### src/rtl/tausworthe_arbiter.sv
// tausworthe_arbiter: shares one free-running 32-bit Tausworthe word stream
// among N_REQ consumers. After reset, the first WARMUP valid words are thrown
// away. After that, the freshest word sits in a holding register. Each held
// word goes to exactly one requester, picked round-robin.
// Optional feature: define TAUS_ARB_STATS_EN to add the saturating drop_cnt
// port, which counts held words overwritten before anyone took them.
module tausworthe_arbiter #(
  parameter int N_REQ  = 4,
  parameter int WARMUP = 16,
  parameter int CNT_W  = 16
) (
  input  logic             clk,
  input  logic             rst,
  input  logic [31:0]      gen_data,
  input  logic             gen_valid,
  input  logic [N_REQ-1:0] req,
  output logic [N_REQ-1:0] gnt,
  output logic [31:0]      rnd_data,
  output logic             rnd_valid,
  output logic             ready
`ifdef TAUS_ARB_STATS_EN
  ,
  output logic [CNT_W-1:0] drop_cnt
`endif
);

  localparam int PTR_W = (N_REQ > 1) ? $clog2(N_REQ) : 1;
  // Index of the last discarded word; clamped so WARMUP==0 still elaborates.
  localparam int WARM_LAST = (WARMUP > 0) ? WARMUP - 1 : 0;

  typedef enum logic {ST_WARMUP, ST_RUN} state_t;

  state_t             state_q, state_d;
  logic [CNT_W-1:0]   warm_cnt_q, warm_cnt_d;
  logic               hold_full_q, hold_full_d;
  logic [31:0]        hold_data_q, hold_data_d;
  logic [PTR_W-1:0]   rr_ptr_q, rr_ptr_d;
  logic [N_REQ-1:0]   gnt_q, gnt_d;
  logic [31:0]        rnd_data_q, rnd_data_d;
  logic               rnd_valid_q, rnd_valid_d;
  logic               ready_q, ready_d;

  logic               sel_found;
  logic [PTR_W-1:0]   sel_idx;
  logic               grant;

  // Adds an offset below N_REQ to a pointer below N_REQ, modulo N_REQ.
  // A single subtract is enough because the sum stays below 2*N_REQ.
  function automatic logic [PTR_W-1:0] wrap_add(input logic [PTR_W-1:0] p,
                                                input int k);
    int s;
    s = int'(p) + k;
    if (s >= N_REQ) s = s - N_REQ;
    return PTR_W'(s);
  endfunction

  // Round-robin pick: the first set req bit, searching from rr_ptr upward.
  // The loop runs from the far end downward, so the nearest hit is written last and wins.
  always_comb begin
    sel_found = 1'b0;
    sel_idx   = '0;
    for (int k = N_REQ - 1; k >= 0; k--) begin
      if (req[wrap_add(rr_ptr_q, k)]) begin
        sel_found = 1'b1;
        sel_idx   = wrap_add(rr_ptr_q, k);
      end
    end
  end

  // A grant consumes the word held before this edge.
  assign grant = (state_q == ST_RUN) && hold_full_q && sel_found;

  // Next-state logic: warm-up counting, the holding register and the registered grant.
  always_comb begin
    state_d     = state_q;
    warm_cnt_d  = warm_cnt_q;
    hold_full_d = hold_full_q;
    hold_data_d = hold_data_q;
    rr_ptr_d    = rr_ptr_q;
    gnt_d       = '0;
    rnd_data_d  = rnd_data_q;
    rnd_valid_d = 1'b0;
    ready_d     = ready_q;
    case (state_q)
      ST_WARMUP: begin
        if (WARMUP == 0) begin
          state_d = ST_RUN;
          ready_d = 1'b1;
        end else if (gen_valid) begin
          warm_cnt_d = warm_cnt_q + 1'b1;
          if (warm_cnt_q == CNT_W'(WARM_LAST)) begin
            state_d = ST_RUN;
            ready_d = 1'b1;
          end
        end
      end
      default: begin
        if (grant) begin
          gnt_d[sel_idx] = 1'b1;
          rnd_data_d     = hold_data_q;
          rnd_valid_d    = 1'b1;
          rr_ptr_d       = wrap_add(sel_idx, 1);
        end
        // A new word always lands; it either refills behind a consume or
        // overwrites an unclaimed word, so the freshest word wins.
        if (gen_valid) begin
          hold_data_d = gen_data;
          hold_full_d = 1'b1;
        end else if (grant) begin
          hold_full_d = 1'b0;
        end
      end
    endcase
  end

  // State register; reset aborts any pending delivery and restarts warm-up.
  always_ff @(posedge clk or posedge rst) begin
    if (rst) begin
      state_q     <= ST_WARMUP;
      warm_cnt_q  <= '0;
      hold_full_q <= 1'b0;
      hold_data_q <= '0;
      rr_ptr_q    <= '0;
      gnt_q       <= '0;
      rnd_data_q  <= '0;
      rnd_valid_q <= 1'b0;
      ready_q     <= 1'b0;
    end else begin
      state_q     <= state_d;
      warm_cnt_q  <= warm_cnt_d;
      hold_full_q <= hold_full_d;
      hold_data_q <= hold_data_d;
      rr_ptr_q    <= rr_ptr_d;
      gnt_q       <= gnt_d;
      rnd_data_q  <= rnd_data_d;
      rnd_valid_q <= rnd_valid_d;
      ready_q     <= ready_d;
    end
  end

  assign gnt       = gnt_q;
  assign rnd_data  = rnd_data_q;
  assign rnd_valid = rnd_valid_q;
  assign ready     = ready_q;

`ifdef TAUS_ARB_STATS_EN
  logic [CNT_W-1:0] drop_cnt_q, drop_cnt_d;

  // Drop counter: a full holding register overwritten with no consume, saturating.
  always_comb begin
    drop_cnt_d = drop_cnt_q;
    if ((state_q == ST_RUN) && gen_valid && hold_full_q && !grant &&
        (drop_cnt_q != {CNT_W{1'b1}}))
      drop_cnt_d = drop_cnt_q + 1'b1;
  end

  // Drop counter register.
  always_ff @(posedge clk or posedge rst) begin
    if (rst) drop_cnt_q <= '0;
    else     drop_cnt_q <= drop_cnt_d;
  end

  assign drop_cnt = drop_cnt_q;
`endif

endmodule

### config.mk
export PLATFORM = ihp-sg13g2
export DESIGN_NAME = tausworthe_arbiter
export DESIGN_NICKNAME = d
export VERILOG_FILES = /design/src/rtl/tausworthe_arbiter.sv
export SDC_FILE = /design/constraint.sdc
export NUM_CORES = 1
export LEC_CHECK = 0
export BUFFER_PORTS_ARGS = -buffer_cell sg13g2_buf_1
export CAP_MARGIN = 30
export CORE_ASPECT_RATIO = 0.7
export CORE_MARGIN = 20
export CORE_UTILIZATION = 34
export CTS_CLUSTER_SIZE = 4
export DETAILED_ROUTE_END_ITERATION = 10
export SKIP_CTS_REPAIR_TIMING = 1
export SLEW_MARGIN = 20
export SYNTH_ARGS = -nofsm -noshare
export SYNTH_HDL_FRONTEND = slang
export SYNTH_SLANG_ARGS = --single-unit
### constraint.sdc
create_clock -name clk -period 5.2 [get_ports clk]
set_input_delay 1.3 -clock clk [delete_from_list [all_inputs] [get_ports clk]]
set_output_delay 1.3 -clock clk [all_outputs]
set_load 0.01 [all_outputs]
---- Word level (Yosys, flattened, before mapping) ----
Cells that the tools add are included.
cells by class
  add/sub/neg operators ................... 10
  $lt $le $gt $ge ......................... 11
  equality and inequality tests ........... 1
  multiplexer cells ....................... 32
  bitwise logic cells ..................... 1
  reduce and logical (&&, ||, !) cells .... 9
operator list
  cell                     count
  $mux W2                  9
  $add A16 B1 Y16 const B  1
  $eq A16 B4 Y1 const B    1
  $mux W1                  16
  $lt A2 B3 Y1 const B     5
  $ge A3 B3 Y1 const B     4
  $sub A2 B1 Y2 const B    5
  $bmux W1 S2              4
  $mux W4                  2
  $reduce_and A2 Y1        4
  $add A2 B1 Y3 const B    2
  $add A2 B2 Y3 const B    2
  $ge A2 B3 Y1 const B     1
  $logic_and A1 B1 Y1      3
  $reduce_and A3 Y1        1
  $demux W1 S2             1
  $ge A2 B1 Y1 const B     1
  $reduce_bool A2 Y1       1
  $not A1 Y1               1
word-level totals
  bits in registers ....................... 90
  word-level logic and storage cells ...... 73

---- Longest topological paths before layout ----
Gate-level depths: netlist (run 1).
  depth after elaboration ................. 15
  depth in mapped cells ................... 6

---- Worst setup path before layout (run 1) ----
No wires, ideal clock.
  kind .................................... in2reg
  start point ............................. in gen_valid
  end point ............................... reg warm_cnt_q[15]
  arrival time ............................ 2.169 ns
  required time ........................... 5.078 ns
  path slack .............................. 2.909 ns
  stages on the path ...................... 5
  buffers on the path ..................... 0
  cell sequence ........................... nor2b_2 nand4_1 nor3_2 nand4_1 xnor2_1
on the way
  longest elaborated chain between the ends .. 1
RTL lines
  element                             RTL line  source
  start: declaration                  15        input logic gen_valid,
  $reduce_and A2 Y1 (no source line)  --
  end signal: assignment              130       warm_cnt_q <= warm_cnt_d;
  end: declaration                    34        logic [CNT_W-1:0] warm_cnt_q, warm_cnt_d;
No other way between the ends.
A chain may end at the register's enable or synchronous reset.

---- Worst setup path after layout (run 1) ----
  start point ............................. in req[2]
  end point ............................... reg rnd_data_q[22], in the netlist rnd_data[22]
on the way
  longest elaborated chain between the ends .. 8
  elaborated cells between the ends (all ways) .. 14
  classes of those cells .................. mux (12); reduce/logical (2)
RTL lines
  element                                 RTL line  source
  start: declaration                      16        input logic [N_REQ-1:0] req,
  $bmux W1 S2                             63        if (req[wrap_add(rr_ptr_q, k)]) begin
  $mux W1 (not written as such)           63
  $mux W1 (3 in series)                   63
  $mux W1 (*)                             63
  $logic_and A1 B1 Y1 (*)                 71        assign grant = (state_q == ST_RUN) && hold_full_q && sel_found;
  $reduce_and A2 Y1 (no source line) (*)  --
  end signal: assignment                  135       rnd_data_q <= rnd_data_d;
  end: declaration                        39        logic [31:0] rnd_data_q, rnd_data_d;
Mark *: on every way between the ends. The rest lies on a longest branch, timed or not. The select of a mux whose other input is x is not followed.

==> results.tsv, run 1 <==
stage	metric	value	unit
global_routing	first-pass GRT wire length	16700	um
global_routing	GRT Total Usage	4.81	%
sta	final worst-path cycle share	46.2	%
floorplan	Die Ht	155	um
sta	unrepaired setup endpoints after global routing	false	
detailed_routing	number of detailed-route iterations in the first pass	4	
synth	commonest cells in the netlist	dfrbpq_1 (90), mux2_1 (64), xnor2_1 (12)	
placed_design	placed cell count	330	
sta	Tmin final	2.40	ns
detailed_routing	post-DR wirelength/cell	30.8	um
global_routing	initial antenna violation count	0	
worst_setup_path	critical path fanouts, max	8	
detailed_routing	vias	2119	
floorplan	Initial Util	35.7	%
detailed_routing	Post-route DRC	0	
worst_setup_path	CP startpoint kind	input port	
global_routing	vias in the first global route	2408	
synth	Post-Syn Nets	277	
detailed_routing	Vias/cell	6.00	
clock_tree	CTS tree	built	
synth	Synth area leader	dfrbpq_1	
sta	Fin Clk Skew	0.00456	ns
clock_tree	CTS Buffer Depth	2	
sta	fmax	417	MHz
power_and_ir_drop	pwr dens	217	mW/mm^2
synth	Mapped Area	0.00641	sq mm
sta	max-fanout violation count	1	
synth	Synth cell types	24	
synth	share of the synthesized area in the top cell type	68.8	%
detailed_routing	post-route ant nets	0	
sta	Max-slew headroom	84.3	%
worst_setup_path	critical path type	input port to flip-flop	
floorplan	FP Rows	29	
synth	Ys Warns	1	
floorplan	die area	0.0316	sq mm
final_layout	share of layout cells above drive strength 1	5.67	%
final_layout	Diodes inserted	0	
placed_design	IO Port Bufs	76	
sta	final hold violations	0	
placed_design	RePlAce Congestion	0.525	
hold_path	Hold Path Class	flip-flop to flip-flop	
synth	post-synthesis sequential area ratio	68.8	%
final_layout	FILL cells	1032	
job	MaxCap Viol Count	0	
outcome	violated checks	fanout limit	
clock_tree	Worst-Skew Late Latency	0.29	ns
global_routing	largest net degree at the start of global routing	17	
clock_tree	CTS Root Cell	buf_8	
floorplan	Core Region	0.0179	sq mm
clock_tree	CTS sink count	90	
synth	cell with the most instances after synthesis	dfrbpq_1	
synth	Mapped Cells	238	
floorplan	tap cells	0	
clock_tree	H-tree depth	4	
worst_setup_path	Critical Path Sink Type	flip-flop	
sta	Worst Tran Pin Value	0.393	ns
clock_tree	Clock transition at path regs	0.03	ns
floorplan	I/O Pins	77	
synth	Synth Register Bits	90	
sta	post-route setup TNS	0	ns
worst_setup_path	CP arrival	2.57	ns
sta	worst hold margin	0.283	ns
detailed_routing	1st-iter DRT viols	87	
sta	endpoints failing setup	0	
final_layout	Layout Cells excl Fill	353	
detailed_routing	drt total wl	10900	um
synth	synthesized area per cell	26.9	sq um
placed_design	Final HPWL DP	8400	um
synth	most frequently used flop master after synthesis	dfrbpq_1	
final_layout	fin nets	388	
floorplan	DIE WIDTH	204	um
final_layout	area grow syn2layout	22.6	%
power_and_ir_drop	Worst IR Drop VDD	2180	uV
clock_tree	total CTS buffers	17	
outcome	status	finished with violations	
worst_setup_path	Required @ worst endpoint	5.37	ns
synth	Area contributors post-synth	dfrbpq_1 (69%), mux2_1 (18%), xnor2_1 (2.7%)	
power_and_ir_drop	P_leak	683	nW
sta	Max Slew Vio Count	0	
global_routing	remaining global-route overflow	0	
## critical path, cell delays in order
cell     delay, ns
buf_1         0.08
nor2_1        0.06
a21oi_1       0.25
buf_1         0.25
buf_1         0.20
buf_1         0.22
mux2_1        0.21
## placed cells by master, fill, tap and decap left out
cell type and n:
nand4_1 4, nand2_1 6, nor4_1 2, xnor2_1 12, a21o_1 1, and4_2 1
buf_16 16, o21ai_1 1, nor2b_1 5, buf_8 1, or4_1 1, a221oi_1 2
dfrbpq_1 90, a21oi_1 4, nor3_2 1, nand2b_1 2, or2_1 1, inv_1 13
nor3_1 1, nor2b_2 1, buf_1 99, and2_1 6, nor2_1 10, nand3_1 4
mux2_1 64, xor2_1 5
## power breakdown
part           switching [W]  total (W)  internal, W
Sequential         0.0000154   0.000986     0.000970
Clock               0.000209   0.000672     0.000463
Combinational      0.0000237  0.0000479    0.0000241
## metal layers
layer | global-route usage [%] | part of all wire, % | wire, um | vias up
Metal4 | 0.0709 | 0.87 | 95 | 0
Metal5 | 0 | 0 | 0 | -
Metal1 | - | - | - | 1118
Metal3 | 9.36 | 55 | 6000 | 15
Metal2 | 9.83 | 44 | 4770 | 986
## worst paths after layout
kind	start	to	slack, ns	cells past startpoint
setup / recovery	req[2]	rnd_data[22]	2.80	7
hold / removal	warm_cnt_q[3]	warm_cnt_q[3]	0.28	1
setup reg to reg	state_q	rnd_data[22]	3.64	6
hold reg to reg	warm_cnt_q[3]	warm_cnt_q[3]	0.28	1
max in group asynchronous	rst	warm_cnt_q[10]	3.17	5
min in group asynchronous	rst	hold_data_q[17]	1.28	2
## registers in the layout, indices dropped and copies added, names as in the netlist
register / count
hold_data_q: 32
rnd_data: 32
warm_cnt_q: 16
gnt: 4
rr_ptr_q: 2
hold_full_q: 1
ready: 1
rnd_valid: 1
state_q: 1
## kinds of logic after synthesis
| group | count (synthesis) | synth area share (%) |
|---|---|---|
| flip-flops | 90 | 68.8 |
| multiplexers | 64 | 18.1 |
| AND/OR/NAND/NOR | 45 | 6.46 |
| XOR/XNOR | 17 | 3.85 |
| buffers and inverters | 14 | 1.39 |
| AO/OA/AOI/OAI | 8 | 1.36 |
## metrics by stage
| step | setup WS [ns] | utilization, % | cell area [sq um] | power, W |
|---|---|---|---|---|
| floorplan | 2.14 | - | 6410 | 0.00103 |
| global placement | 2.59 | 39.4 | 7070 | 0.00104 |
| detailed placement | 2.49 | 39.4 | 7070 | 0.00104 |
| CTS | 2.80 | 43.8 | 7860 | 0.00172 |
| global route | 2.67 | 43.8 | 7860 | 0.00175 |
| finish | 2.80 | 43.8 | 7860 | 0.00171 |
## layout make-up
cell class	instances	area, sq um	area share [%]
flip-flops and latches	90	4410	56.1
multi-input cells	134	1910	24.3
clock buffers	17	749	9.54
repair buffers	99	719	9.15
inverters	7	38.1	0.485
clock inverters	6	32.7	0.416
(Power assumes the default switching activity.)
==> run 2, diff against run 1 <==
Settings changed: ABC_AREA set to 1.
Clock period 5.2 ns to 2.51 ns, I/O delays scaled along.
==> run 2 against run 1 <==
Net effect:
- the run still ends with fanout limit unresolved
- via count is 16% higher
- final area is 4.5% higher
- synthesized area is 6.6% higher
- final cell count is 28% higher
- clock power is 110% higher
- first-iteration DRC count is 14% higher
- die area is 5.1% higher
- power is 100% higher
- combinational power is 140% higher
==> results.tsv, run 2 <==
stage	metric	value	unit
outcome	status	finished with violations	
outcome	violated checks	fanout limit	
placed_design	IO Port Bufs	76	
floorplan	tap cells	0	
sta	max-fanout violation count	1	
power_and_ir_drop	Worst IR Drop VDD	4590	uV
detailed_routing	number of detailed-route iterations in the first pass	4	
global_routing	initial antenna violation count	0	
clock_tree	CTS Buffer Depth	2	
floorplan	die area	0.0332	sq mm
worst_setup_path	CP arrival	1.75	ns
clock_tree	H-tree depth	4	
final_layout	Diodes inserted	0	
sta	final hold violations	0	
sta	Max-slew headroom	89.9	%
final_layout	most frequent cells in the layout	buf_1 (104), dfrbpq_1 (90), nand2_1 (48), inv_1 (36), nor2_1 (33)	
floorplan	FP Rows	30	
synth	synthesized area per cell	20.4	sq um
synth	cell with the most instances after synthesis	dfrbpq_1	
final_layout	fin nets	486	
synth	post-synthesis sequential area ratio	64.6	%
synth	Synth cell types	26	
clock_tree	CTS Root Cell	buf_8	
global_routing	GRT Total Usage	4.74	%
detailed_routing	vias	2461	
detailed_routing	Vias/cell	5.46	
clock_tree	CTS tree	built	
job	MaxCap Viol Count	0	
synth	Area contributors post-synth	dfrbpq_1 (65%), mux2_1 (8.5%), nand2_1 (5.1%)	
floorplan	Core Region	0.0192	sq mm
detailed_routing	post-route ant nets	0	
power_and_ir_drop	Power Total	0.00348	W
worst_setup_path	critical path fanouts, max	8	
global_routing	vias in the first global route	2717	
power_and_ir_drop	pwr dens	424	mW/mm^2
detailed_routing	Post-route DRC	0	
final_layout	commonest non-fill, non-tap cell in the layout	buf_1	
clock_tree	total CTS buffers	17	
worst_setup_path	critical path type	flip-flop to flip-flop	
worst_setup_path	Required @ worst endpoint	2.69	ns
final_layout	area grow syn2layout	20.2	%
global_routing	remaining global-route overflow	0	
sta	fmax	634	MHz
floorplan	Die Ht	159	um
synth	Post-Syn Nets	373	
synth	Ys Warns	1	
worst_setup_path	CP startpoint kind	flip-flop	
clock_tree	Worst-Skew Late Latency	0.30	ns
synth	Synth Register Bits	90	
detailed_routing	post-DR wirelength/cell	25.2	um
synth	commonest cells in the netlist	dfrbpq_1 (90), nand2_1 (48), nor2_1 (33)	
sta	post-route setup TNS	0	ns
clock_tree	Clock transition at path regs	0.03	ns
worst_setup_path	Critical Path Sink Type	flip-flop	
sta	Tmin final	1.58	ns
placed_design	RePlAce Congestion	0.526	
placed_design	Final HPWL DP	9040	um
clock_tree	CTS sink count	90	
sta	final worst-path cycle share	62.8	%
sta	Max Slew Vio Count	0	
synth	share of the synthesized area in the top cell type	64.6	%
floorplan	DIE WIDTH	209	um
synth	Synth area leader	dfrbpq_1	
sta	Worst Tran Pin Value	0.252	ns
sta	unrepaired setup endpoints after global routing	false	
hold_path	Hold Path Class	flip-flop to flip-flop	
floorplan	Initial Util	35.6	%
global_routing	largest net degree at the start of global routing	17	
sta	endpoints failing setup	0	
synth	most frequently used flop master after synthesis	dfrbpq_1	
synth	Mapped Area	0.00683	sq mm
detailed_routing	drt total wl	11300	um
detailed_routing	1st-iter DRT viols	99	
sta	Fin Clk Skew	0.0113	ns
final_layout	share of layout cells above drive strength 1	6.43	%
power_and_ir_drop	P_leak	740	nW
global_routing	first-pass GRT wire length	17700	um
floorplan	I/O Pins	77	
synth	Mapped Cells	334	
[run 2: cell families after synthesis]
group	count (synthesis)	synth area share, %
AOI/OAI and AO/OA	39	5.18
xor gates and xnor gates	14	2.98
buffers and inverters	44	5.18
DFF	90	64.6
muxes	32	8.50
and+or+nand+nor	115	13.6
[run 2: metrics by stage]
step | instance area, sq um | utilization (%) | worst slack, ns | std cells | hold WS (ns)
6_report | 8210 | 42.9 | 0.934 | 451 | 0.286
3_5_place_dp | 7430 | 38.8 | 0.643 | 428 | 0.279
5_1_grt | 8210 | 42.9 | 0.800 | 451 | 0.301
2_1_floorplan | 6830 | - | 0.120 | 334 | 0.266
3_3_place_gp | 7430 | 38.8 | 0.693 | 428 | 0.273
4_1_cts | 8210 | 42.9 | 0.918 | 451 | 0.288
[run 2: final cells by class]
cell class / instances / area (sq um)
Clock buffer: 17 / 749
Sequential cell: 90 / 4410
Clock inverter: 6 / 32.7
Inverter: 32 / 181
Multi-Input combinational cell: 200 / 2070
Timing Repair Buffer: 106 / 773
Fill cell: 1131 / 10900
[run 2: per-layer routing]
metal | part of all wire (%) | wire (um) | GRT usage (%) | up-vias
Metal2 | 49 | 5610 | 10.6 | 1066
Metal5 | 0 | 0 | 0 | -
Metal3 | 50 | 5630 | 8.56 | 16
Metal4 | 0.95 | 108 | 0 | 0
Metal1 | - | - | - | 1379
[run 2: worst paths after layout]
check	start	to	slack (ns)	cells after the start
worst min register to register	rnd_data[17]	rnd_data[17]	0.29	2
worst max-delay path	rr_ptr_q[0]	rnd_data[1]	0.93	10
worst max register to register	rr_ptr_q[0]	rnd_data[1]	0.93	10
min in group asynchronous	rst	gnt[0]	0.68	2
worst min-delay path	rnd_data[17]	rnd_data[17]	0.29	2
max in group asynchronous	rst	rnd_data[16]	1.27	4
[run 2: worst max-delay path: stages, from the launching register on]
cell,delay (ns)
dfrbpq_1,0.23
buf_1,0.16
inv_4,0.05
nand2_1,0.04
nand2_1,0.10
nor2_1,0.09
nand2_1,0.08
nand2b_2,0.08
buf_1,0.19
buf_1,0.24
mux2_1,0.21
[run 2: where the power goes]
group | internal [W] | switching, W | total (W)
Clock | 0.000960 | 0.000427 | 0.00139
Combinational | 0.0000542 | 0.0000599 | 0.000114
Sequential | 0.00194 | 0.0000374 | 0.00198
Total | 0.00296 | 0.000524 | 0.00348
==> run 3, diff against run 2 <==
Clock period 2.51 ns to 1.4 ns, I/O delays scaled along.
==> run 3 against run 2 <==
Net effect:
- the run still ends with fanout limit unresolved
- register-to-register slack got worse by 0.75 ns
- utilization rose by 0.66 points
- power rose by 80%
- critical endpoint is now rr_ptr_q[1]
- highest routed layer unchanged
- clock-buffer cell count stayed put
- maximum frequency increased by 30%
- flip-flop and latch count unchanged
- setup slack worse by 0.75 ns
==> results.tsv, run 3 (same netlist as run 2, synthesis figures left out) <==
stage	metric	value	unit
outcome	status	finished with violations	
outcome	violated checks	fanout limit	
global_routing	vias in the first global route	2750	
final_layout	final core occ	43.5	%
worst_setup_path	Worst path top cell family by delay	simple AND/OR/NAND/NOR gates	
worst_setup_path	Required @ worst endpoint	1.58	ns
sta	Fin Clk Skew	0.0124	ns
power_and_ir_drop	Clk pwr share	39.9	%
final_layout	fin area	0.00834	sq mm
final_layout	share of layout cells above drive strength 1	9.69	%
clock_tree	Clock transition at path regs	0.03	ns
hold_path	worst hold start	gen_data[23]	
hold_path	worst hold stages	3	
final_layout	Diodes inserted	0	
power_and_ir_drop	Worst IR Drop VDD	13000	uV
global_routing	first-pass GRT wire length	18100	um
sta	max-fanout violation count	1	
power_and_ir_drop	P_leak	737	nW
clock_tree	total CTS buffers	17	
sta	final hold violations	0	
sta	unrepaired setup endpoints after global routing	false	
sta	final worst-path cycle share	86.8	%
floorplan	Initial Util	35.6	%
placed_design	IO Port Bufs	76	
detailed_routing	vias	2465	
sta	Worst Tran Pin Value	0.279	ns
sta	Max Slew Vio Count	0	
clock_tree	CTS Root Cell	buf_8	
worst_setup_path	Worst path depth	10	
placed_design	placed cell count	431	
clock_tree	CTS tree	built	
worst_setup_path	critical path type	flip-flop to flip-flop	
floorplan	Die Ht	159	um
sta	Max-slew headroom	88.9	%
clock_tree	CTS sink count	90	
final_layout	area grow syn2layout	22.1	%
worst_setup_path	reg2reg start	rr_ptr_q[0]	
sta	worst hold margin	0.233	ns
detailed_routing	number of detailed-route iterations in the first pass	4	
worst_setup_path	CP dominant cell by count	nand2_1	
detailed_routing	post-route ant nets	0	
floorplan	die area	0.0332	sq mm
worst_setup_path	CP arrival	1.40	ns
clock_tree	Worst-Skew Late Latency	0.30	ns
detailed_routing	post-DR wirelength/cell	25.3	um
floorplan	FP Rows	30	
detailed_routing	Post-route DRC	0	
worst_setup_path	critical path fanouts, max	6	
power_and_ir_drop	Logic pwr share	3.4	%
worst_setup_path	slowest library cell on the worst path	dfrbpq_1	
floorplan	I/O Pins	77	
job	MaxCap Viol Count	0	
power_and_ir_drop	Pint	0.00531	W
placed_design	RePlAce Congestion	0.538	
sta	Tmin final	1.22	ns
sta	post-route setup TNS	0	ns
final_layout	fin nets	489	
power_and_ir_drop	P_sw	0.000955	W
worst_setup_path	slowest stage delay, CP	0.25	ns
power_and_ir_drop	Sw Share	15.2	%
worst_setup_path	CP startpoint kind	flip-flop	
final_layout	most frequent cells in the layout	buf_1 (93), dfrbpq_1 (90), nand2_1 (48), inv_1 (35), nor2_1 (33)	
final_layout	commonest non-fill, non-tap cell in the layout	buf_1	
power_and_ir_drop	pwr dens	751	mW/mm^2
global_routing	remaining global-route overflow	0	
global_routing	initial antenna violation count	0	
worst_setup_path	WP buf/inv	1	
worst_setup_path	CP Cell Sequence	buf_1 > xor2_1 > nor2_1 > nor2_1 > nand2_1 > nand2_1 > nand2_1 > nand2_1 > nand2_1 > nand3_1	
worst_setup_path	Critical Path Sink Type	flip-flop	
global_routing	largest net degree at the start of global routing	17	
sta	fmax	823	MHz
final_layout	Layout Cells excl Fill	454	
power_and_ir_drop	Flop pwr share	56.7	%
clock_tree	CTS Buffer Depth	2	
placed_design	placed inst area	0.00756	sq mm
hold_path	Hold Path Class	input port to flip-flop	
worst_setup_path	Critical Path Source	rr_ptr_q[0]	
floorplan	Core Region	0.0192	sq mm
worst_setup_path	r2r worst-path depth	10	
detailed_routing	Vias/cell	5.43	
sta	endpoints failing setup	0	
global_routing	GRT Total Usage	4.85	%
placed_design	Final HPWL DP	9150	um
detailed_routing	1st-iter DRT viols	75	
clock_tree	H-tree depth	4	
floorplan	tap cells	0	
floorplan	DIE WIDTH	209	um
detailed_routing	drt total wl	11500	um
-- run 3: changes by cell type in the layout (fill, tap and decap cells not counted), sizes merged --
cell	before	now
buf	123	126
-- run 3: worst min-delay path, cell delays in order --
cell	delay [ns]
buf_1	0.05
nor2_1	0.06
a21oi_1	0.03
-- run 3: worst paths after layout --
| path | end | slack (ns) |
|---|---|---|
| worst min-delay path | hold_data_q[23] | 0.23 |
| min in group asynchronous | warm_cnt_q[2] | 0.36 |
| worst max-delay path | rr_ptr_q[1] | 0.18 |
| max in group asynchronous | warm_cnt_q[5] | 0.74 |
| worst max register to register | rr_ptr_q[1] | 0.18 |
| worst min register to register | ready | 0.28 |
-- run 3: metrics by stage --
stage / setup slack, ns / total power, W
floorplan: 0.0568 / 0.00371
global route: 0.0889 / 0.00645
finish: 0.185 / 0.00626
global placement: 0.105 / 0.00378
CTS: 0.181 / 0.00632
detailed placement: 0.0963 / 0.00379
-- run 3: layout make-up --
cell class,count,area [sq um]
Sequential cell,90,4410
Fill cell,1113,10800
Clock inverter,6,32.7
Timing Repair Buffer,109,898
Inverter,32,183
Clock buffer,17,749
Multi-Input combinational cell,200,2070
-- run 3: power by group through the flow --
stage               sequential (W)  clock (W)  combinational [W]
floorplan                  0.00356          0           0.000141
global placement           0.00357          0           0.000210
detailed placement         0.00358          0           0.000215
CTS                        0.00355    0.00255           0.000216
global route               0.00356    0.00265           0.000242
finish                     0.00355    0.00250           0.000213
-- run 3: metal layers --
metal / track usage [%] / vias to the layer above / routed length (um)
Metal1: - / 1382 / -
Metal5: 0 / - / 0
Metal3: 9.07 / 11 / 5860
Metal4: 0 / 0 / 32
Metal2: 10.4 / 1072 / 5600
